==> config.mk <==
export PLATFORM = ihp-sg13g2
export DESIGN_NAME = uart_tx_periph
export DESIGN_NICKNAME = d
export VERILOG_FILES = /design/src/rtl/uart_tx_periph.sv
export SDC_FILE = /design/constraint.sdc
export NUM_CORES = 1
export LEC_CHECK = 0
export BUFFER_PORTS_ARGS = -buffer_cell sg13g2_buf_2
export CORE_UTILIZATION = 60
export DETAILED_ROUTE_END_ITERATION = 10
export GPL_ROUTABILITY_DRIVEN = 0
export PLACE_DENSITY = 0.91
export SLEW_MARGIN = 10
export SYNTH_ARGS = -nofsm -noshare
export SYNTH_HDL_FRONTEND = slang
export SYNTH_SLANG_ARGS = --single-unit
==> constraint.sdc <==
create_clock -name clk -period 2.05 [get_ports clk]
set_clock_uncertainty 0.1 [all_clocks]
set_input_delay 0.205 -clock clk [delete_from_list [all_inputs] [get_ports clk]]
set_output_delay 0.205 -clock clk [all_outputs]
set_load 0.005 [all_outputs]
==> src/rtl/uart_tx_periph.sv <==
// Memory-mapped UART transmitter: FIFO-buffered 8N1 serialiser with a polled STATUS byte.
// Optional even-parity bit between data and stop when UART_TX_PARITY_EN is defined.
module uart_tx_periph #(
  parameter int unsigned CLKS_PER_BIT = 434,
  parameter int unsigned FIFO_DEPTH   = 8,
  parameter logic [9:0]  ADDR_DATA    = 10'h54,
  parameter logic [9:0]  ADDR_STATUS  = 10'h58
) (
  input  logic       clk,
  input  logic       rst,
  input  logic [9:0] address,
  input  logic [7:0] data_in,
  input  logic       write,
  output logic [7:0] read_data,
  output logic       tx,
  output logic       busy
);

  localparam int unsigned AW   = $clog2(FIFO_DEPTH);
  localparam int unsigned CW   = AW + 1;
  localparam int unsigned CNTW = (CLKS_PER_BIT > 1) ? $clog2(CLKS_PER_BIT) : 1;
  localparam logic [CNTW-1:0] CNT_LAST = CNTW'(CLKS_PER_BIT - 1);
  localparam logic [CW-1:0]   DEPTH_C  = CW'(FIFO_DEPTH);

`ifdef UART_TX_PARITY_EN
  typedef enum logic [2:0] {IDLE, START, DATA, PARITY, STOP} state_t;
  localparam logic PAR_FLAG = 1'b1;
`else
  typedef enum logic [1:0] {IDLE, START, DATA, STOP} state_t;
  localparam logic PAR_FLAG = 1'b0;
`endif

  logic [7:0]      mem [FIFO_DEPTH];
  logic [AW-1:0]   wr_ptr, rd_ptr;
  logic [CW-1:0]   count;
  logic            full, empty, push_req, push, pop, clr, overflow;
  logic [7:0]      head, status;

  state_t          state;
  logic [CNTW-1:0] cnt;
  logic [2:0]      bit_idx;
  logic [7:0]      shift;
  logic            bit_last;
`ifdef UART_TX_PARITY_EN
  logic            par;
`endif

  assign full     = (count == DEPTH_C);
  assign empty    = (count == '0);
  assign push_req = write && (address == ADDR_DATA);
  assign push     = push_req && !full;
  assign clr      = write && (address == ADDR_STATUS);
  assign head     = mem[rd_ptr];
  assign bit_last = (cnt == CNT_LAST);
  // Pop either from idle or on the final stop-bit cycle, giving back-to-back frames.
  assign pop      = !empty && ((state == IDLE) || ((state == STOP) && bit_last));
  assign status   = {3'b000, PAR_FLAG, (state != IDLE), overflow, empty, full};
  assign busy     = !empty || (state != IDLE);

  always_ff @(posedge clk) begin
    if (push) mem[wr_ptr] <= data_in;
  end

  always_ff @(posedge clk) begin
    if (rst) begin
      wr_ptr <= '0;
      rd_ptr <= '0;
      count  <= '0;
    end else begin
      if (push) wr_ptr <= wr_ptr + AW'(1);
      if (pop)  rd_ptr <= rd_ptr + AW'(1);
      case ({push, pop})
        2'b10:   count <= count + CW'(1);
        2'b01:   count <= count - CW'(1);
        default: count <= count;
      endcase
    end
  end

  // A dropped push outranks a clear arriving on the same edge.
  always_ff @(posedge clk) begin
    if (rst)                   overflow <= 1'b0;
    else if (push_req && full) overflow <= 1'b1;
    else if (clr)              overflow <= 1'b0;
  end

  always_ff @(posedge clk) begin
    if (rst) read_data <= '0;
    else     read_data <= (address == ADDR_STATUS) ? status : '0;
  end

  always_ff @(posedge clk) begin
    if (rst) begin
      state   <= IDLE;
      cnt     <= '0;
      bit_idx <= '0;
      shift   <= '0;
      tx      <= 1'b1;
`ifdef UART_TX_PARITY_EN
      par     <= 1'b0;
`endif
    end else begin
      case (state)
        IDLE: begin
          tx  <= 1'b1;
          cnt <= '0;
          if (!empty) begin
            shift <= head;
`ifdef UART_TX_PARITY_EN
            par   <= ^head;
`endif
            state <= START;
            tx    <= 1'b0;
          end
        end
        START: begin
          if (bit_last) begin
            cnt     <= '0;
            bit_idx <= '0;
            state   <= DATA;
            tx      <= shift[0];
          end else begin
            cnt <= cnt + CNTW'(1);
          end
        end
        DATA: begin
          if (bit_last) begin
            cnt <= '0;
            if (bit_idx == 3'd7) begin
`ifdef UART_TX_PARITY_EN
              state <= PARITY;
              tx    <= par;
`else
              state <= STOP;
              tx    <= 1'b1;
`endif
            end else begin
              bit_idx <= bit_idx + 3'd1;
              shift   <= shift >> 1;
              tx      <= shift[1];
            end
          end else begin
            cnt <= cnt + CNTW'(1);
          end
        end
`ifdef UART_TX_PARITY_EN
        PARITY: begin
          if (bit_last) begin
            cnt   <= '0;
            state <= STOP;
            tx    <= 1'b1;
          end else begin
            cnt <= cnt + CNTW'(1);
          end
        end
`endif
        STOP: begin
          if (bit_last) begin
            cnt <= '0;
            if (!empty) begin
              shift <= head;
`ifdef UART_TX_PARITY_EN
              par   <= ^head;
`endif
              state <= START;
              tx    <= 1'b0;
            end else begin
              state <= IDLE;
              tx    <= 1'b1;
            end
          end else begin
            cnt <= cnt + CNTW'(1);
          end
        end
        default: begin
          state <= IDLE;
          tx    <= 1'b1;
        end
      endcase
    end
  end

endmodule

==> impl_metrics.tcl, run 1 <==
set metrics [dict create \
    run_status "finished, violations left" \
    violations "max-fanout violations" \
    grt.total_usage 0.0801 \
    p_sw_w 0.00101 \
    cts_buffers 17 \
    grt_use_metal2 0.214 \
    io_pins 31 \
    final-hold-violation-count 0 \
    ys_ff_latch 105 \
    final_net_count 616 \
    muxShareOfSynthArea 0.234 \
    synth_common_cells "dfrbpq_1, mux2_1, nor2_1" \
    p_clk_frac 0.214 \
    cts-root-buf "buf_4" \
    dr.pass1.iters 4 \
    ys_top_cells_by_area "dfrbpq_1, mux2_1, mux4_1, nor2_1, nor3_1" \
    wire_per_inst_um 24.6 \
    min_period_ns 1.94 \
    slew-limit-headroom 0.624 \
    grtUsagemetal3 0.112 \
    grt.overflow.total 0 \
    cp.required_ns 2.17 \
    layoutNonFillerInstCount 600 \
    synth_compound_gate_area_share 0.0341 \
    setup_violations 0 \
    cpMaxStageDelayCell "nand4_1" \
    clk_pin_slew_ns 0.04 \
    arrival_ns 2.06 \
    grt_pass1_wl_um 23900 \
    cp-start-kind "input pin" \
    cp_cell_sequence "dlygate4sd3_1 -> buf_2 -> nand3b_1 -> a21oi_2 -> and2_1 -> nand4_1 -> mux2_1" \
    dp_hpwl_um 10800 \
    cts_setup_buffers 0 \
    drt-total-wl_um 14800 \
    p_int_w 0.00402 \
    synth_area_sq_um 9690 \
    ys_types 34 \
    drv_fanout 1 \
    taps 0 \
    htreeDepth 4 \
    grt_max_degree 17 \
    post_cts_resized 0 \
    fin_crit_sh 0.947 \
    hold_class "input pin to flip-flop" \
    fp.dieW_um 162 \
    leakage_nw 361 \
    syn_avg_cell_area_sq_um 21.3 \
    ir_drop_uv 9410 \
    path_class "input pin to flip-flop" \
    synth_comb_area_leader "multiplexers" \
    power_density_nw_per_um2 457 \
    p_sw_frac 0.201 \
    max_stage_delay_ns 0.78 \
    maxCapViolCount 0 \
    synth-main-ff-cell "dfrbpq_1" \
    yosysTopAreaCell "dfrbpq_1" \
    fmax_ghz 0.515 \
    drtAntennaViolNets 0 \
    rows 33 \
    first_global_vias 3683 \
    drc 0 \
    dieArea_sq_um 26300 \
    fin_setup_tns_ns 0 \
    antenna_found_initial 0 \
    cp-end-kind "flip-flop" \
    combPwrFrac 0.173 \
    synth-simple-area-share 0.126 \
    worstPathMaxFanout 8 \
    synth_cells 455 \
    clkSinkCount 105 \
    n_antenna_cell 0 \
    drv_slew 0 \
    viasPerCell 5.88 \
    worstMarginPinSlew_ns 0.942 \
    drive_gt1_frac 0.0867 \
    start_util 0.613 \
    place.port_buffers 26 \
    cts_tree "built" \
    ys.warnings.count 1 \
    ys_seq_area_frac 0.531 \
    dp.cells 567 \
    synth_xor_area_frac 0.0195 \
    grt_use_metal4 0.00638 \
    first_iter_violations 182 \
    busiest_layer "Metal2" \
    vias 3525 \
    netlist.area_leader.share 0.531 \
    synth.most_common_cell "dfrbpq_1" \
    cts_buffer_depth 2 \
    holdBufCountCts 8 \
    coreArea_sq_um 15800 \
    clock_latency_ns 0.34 \
    seqPwrFrac 0.613 \
    rsz0062_at_grt "false" \
    area_delta_synth_final_pct 13.5 \
    die_h_um 162 \
]
[final timing paths]
path / from / end / slack [ns] / depth (start not counted)
hold reg to reg: overflow / read_data[2] / 0.19 / 2
hold / removal: data_in[3] / mem[1][3] / 0.02 / 2
setup reg to reg: count[1] / mem[1][2] / 0.15 / 5
setup / recovery: address[3] / mem[1][2] / 0.11 / 7
[power groups by stage]
stage | Sequential (W) | Clock [W] | Combinational, W
CTS | 0.00308 | 0.00110 | 0.000854
global route | 0.00310 | 0.00117 | 0.000944
detailed placement | 0.00311 | 0 | 0.000839
finish | 0.00308 | 0.00108 | 0.000869
global placement | 0.00311 | 0 | 0.000803
floorplan | 0.00304 | 0 | 0.000796
[routing by layer]
| layer | vias to the layer above | wire length (um) |
|---|---|---|
| Metal5 | - | 2 |
| Metal4 | 2 | 616 |
| Metal3 | 77 | 5790 |
| Metal2 | 1574 | 8360 |
| Metal1 | 1872 | - |
[kinds of logic after synthesis]
logic type             Yosys count
multiplexers                   114
AND/OR/NAND/NOR                130
AO/OA/AOI/OAI                   34
other                            2
XOR/XNOR                        13
flip-flops                     105
buffers and inverters           57
[registers in the layout, indices dropped and copies added (netlist names), named ones only]
name,flops
bit_idx,3
cnt,9
count,4
mem,64
overflow,1
rd_ptr,3
read_data,4
shift,8
state,2
tx,1
wr_ptr,3
[cell type report]
cell class	count	area, sq um
sequential	105	5140
fill	697	4800
multi-input combinational	291	4010
tie	109	791
timing repair buffer	60	568
clock buffer	17	392
inverter	11	59.9
clock inverter	7	38.1
[cell usage in the layout (no fill, tap or decap), drive strengths merged, types with 4 or more instances in the layout]
cell / netlist / routed
nand4: 8 / 8
a21oi: 18 / 18
tiehi: 1 / 105
nor2b: 5 / 5
inv: 11 / 18
nand3b: 5 / 5
buf: 46 / 68
dfrbpq: 105 / 105
nor4: 9 / 9
and3: 4 / 4
nor2: 34 / 34
tielo: 1 / 4
dlygate4sd3: 0 / 9
nor3: 21 / 21
nand2: 15 / 15
nand3: 12 / 12
and2: 5 / 5
mux2: 104 / 104
o21ai: 13 / 13
nand2b: 4 / 4
xnor2: 10 / 10
mux4: 10 / 10
[worst max-delay path, delay by kind of cell]
family	cells	cell delay, ns
AO/OA/AOI/OAI	1	0.08
buffers and inverters	2	0.45
AND/OR/NAND/NOR	3	1.04
multiplexers	1	0.29
[through the flow]
stage,area [sq um],hold slack (ns),total power (W),setup slack [ns],utilization
global route,11000,0.00399,0.00521,0.00318,0.696
detailed placement,10400,0.186,0.00395,0.123,0.660
CTS,11000,0.00154,0.00503,0.226,0.695
global placement,10400,0.182,0.00391,0.182,0.660
floorplan,10500,0.164,0.00383,0.702,-
finish,11000,0.0237,0.00503,0.109,0.696
No activity file was read; power rests on OpenSTA's default activity.
==> run 2, diff against run 1 <==
--- a/config.mk
+++ b/config.mk
@@ -10,6 +10,7 @@
 export DETAILED_ROUTE_END_ITERATION = 10
 export GPL_ROUTABILITY_DRIVEN = 0
 export PLACE_DENSITY = 0.91
+export SETUP_SLACK_MARGIN = 0.15
 export SLEW_MARGIN = 10
 export SYNTH_ARGS = -nofsm -noshare
 export SYNTH_HDL_FRONTEND = slang
==> run 2 against run 1 <==
  * The run still ends with max-fanout violations unresolved
  * Sequential share of layout area is 0.062 points lower
  * Flip-flop and latch count stayed put
  * Count of clock-buffer cells in the layout stayed put
  * Maximum frequency is 8.7% higher
  * Combinational power hardly changed
  * Sequential power hardly changed
  * Global-route usage stayed put
  * Final area is 0.13% higher
  * Register-to-register slack better by 0.16 ns
  * Critical path type unchanged
==> impl_metrics.tcl, run 2 (synthesis gave the netlist of run 1 again) <==
set metrics [dict create \
    rr_endpoint "mem[5][2]" \
    top_register "mem" \
    worstSetupEndpoint "mem[5][2]" \
    first_iter_violations 185 \
    fin_crit_sh 0.871 \
    clkSinkCount 105 \
    first_global_vias 3683 \
    cts_tree "built" \
    final-hold-violation-count 0 \
    dr.pass1.iters 4 \
    worstReg2RegStart "count[1]" \
    layoutNonFillerInstCount 601 \
    drc 0 \
    place.port_buffers 26 \
    drtAntennaViolNets 0 \
    cts_buffers 17 \
    leakage_nw 361 \
    area_delta_synth_final_pct 13.7 \
    cts-root-buf "buf_4" \
    worstPathMaxFanout 8 \
    dieArea_sq_um 26300 \
    path_class "input pin to flip-flop" \
    drv_slew 0 \
    ir_drop_uv 9420 \
    wire_per_inst_um 24.6 \
    drv_fanout 1 \
    clk_pin_slew_ns 0.04 \
    maxCapViolCount 0 \
    io_pins 31 \
    post_cts_resized 0 \
    min_period_ns 1.79 \
    largest_reg_flops 64 \
    setup_violations 0 \
    grt.total_usage 0.0801 \
    arrival_ns 1.91 \
    final_net_count 617 \
    top_regs "mem: 64 flops, cnt: 9 flops, shift: 8 flops" \
    taps 0 \
    reg2reg_depth 5 \
    slew-limit-headroom 0.692 \
    rrSetupSlack_ns 0.31 \
    hold_class "input pin to flip-flop" \
    final_cell_mix "dfrbpq_1, tiehi, mux2_1" \
    drt-total-wl_um 14800 \
    n_antenna_cell 0 \
    cts_buffer_depth 2 \
    vias 3509 \
    fmax_ghz 0.560 \
    violations "max-fanout violations" \
    fin_setup_tns_ns 0 \
    rows 33 \
    coreArea_sq_um 15800 \
    htreeDepth 4 \
    cp-startpoint "address[3]" \
    antenna_found_initial 0 \
    worstMarginPinSlew_ns 0.773 \
    grt_max_degree 17 \
    grt_pass1_wl_um 23900 \
    cp-start-kind "input pin" \
    fp.dieW_um 162 \
    clock_latency_ns 0.34 \
    power_density_nw_per_um2 456 \
    dp_hpwl_um 10800 \
    viasPerCell 5.84 \
    drive_gt1_frac 0.0882 \
    die_h_um 162 \
    dp.cells 567 \
    grt.overflow.total 0 \
    p_total_w 0.00503 \
    cp-end-kind "flip-flop" \
    rsz0062_at_grt "false" \
    run_status "finished, violations left" \
    cp.required_ns 2.17 \
    start_util 0.613 \
]
[run 2: cell types whose count changed in the layout (fill, tap and decap cells not counted), sizes merged]
| cell | delta |
|---|---|
| buf | +1 |
[run 2: worst max-delay path, stage by stage]
cell and delay (ns):
dlygate4sd3_1 0.36, buf_2 0.10, nand3b_1 0.12, a21oi_2 0.08, and2_1 0.14, nand4_1 0.65
mux2_1 0.26
[run 2: power by group]
group	total, W	internal [W]	switching [W]
clock network	0.00108	0.000600	0.000478
logic	0.000870	0.000444	0.000425
registers	0.00308	0.00297	0.000106
[run 2: how the worst min path moves through the flow]
stage / from / cells past startpoint / slack [ns] / end
after CTS: data_in[5] / 2 / 0.002 / mem[2][5]
after detailed placement: overflow / 2 / 0.19 / read_data[2]
after floorplan: overflow / 2 / 0.16 / read_data[2]
final: data_in[3] / 2 / 0.02 / mem[1][3]
after global routing: data_in[3] / 2 / 0.004 / mem[1][3]
after global placement: overflow / 2 / 0.18 / read_data[2]
[run 2: per-layer routing]
metal	vias to the layer above	wire length, um	GRT usage
Metal5	-	0	0
Metal4	0	556	0.00638
Metal3	69	5770	0.112
Metal2	1567	8440	0.214
Metal1	1873	-	-
[run 2: final cells by class]
class / instances / area [sq um]
multi-input cells: 291 / 4010
fillers: 693 / 4790
inverters: 11 / 59.9
clock buffers: 17 / 392
repair buffers: 61 / 582
tie cells: 109 / 791
flip-flops and latches: 105 / 5140
clock inverters: 7 / 38.1
[run 2: per-stage QoR]
stage / setup slack (ns) / area [sq um] / util / hold slack, ns
final: 0.264 / 11000 / 0.697 / 0.0236
after global routing: 0.165 / 11000 / 0.697 / 0.00396
after CTS: 0.226 / 11000 / 0.695 / 0.00154
after detailed placement: 0.123 / 10400 / 0.660 / 0.186
after global placement: 0.182 / 10400 / 0.660 / 0.182
after floorplan: 0.702 / 10500 / - / 0.164
[run 2: what timing repair did]
item,in CTS,in global routing
setup buffers,0,1
setup endpoints to repair,0,8
endpoints found under the hold margin,25,3
hold buffers,8,1
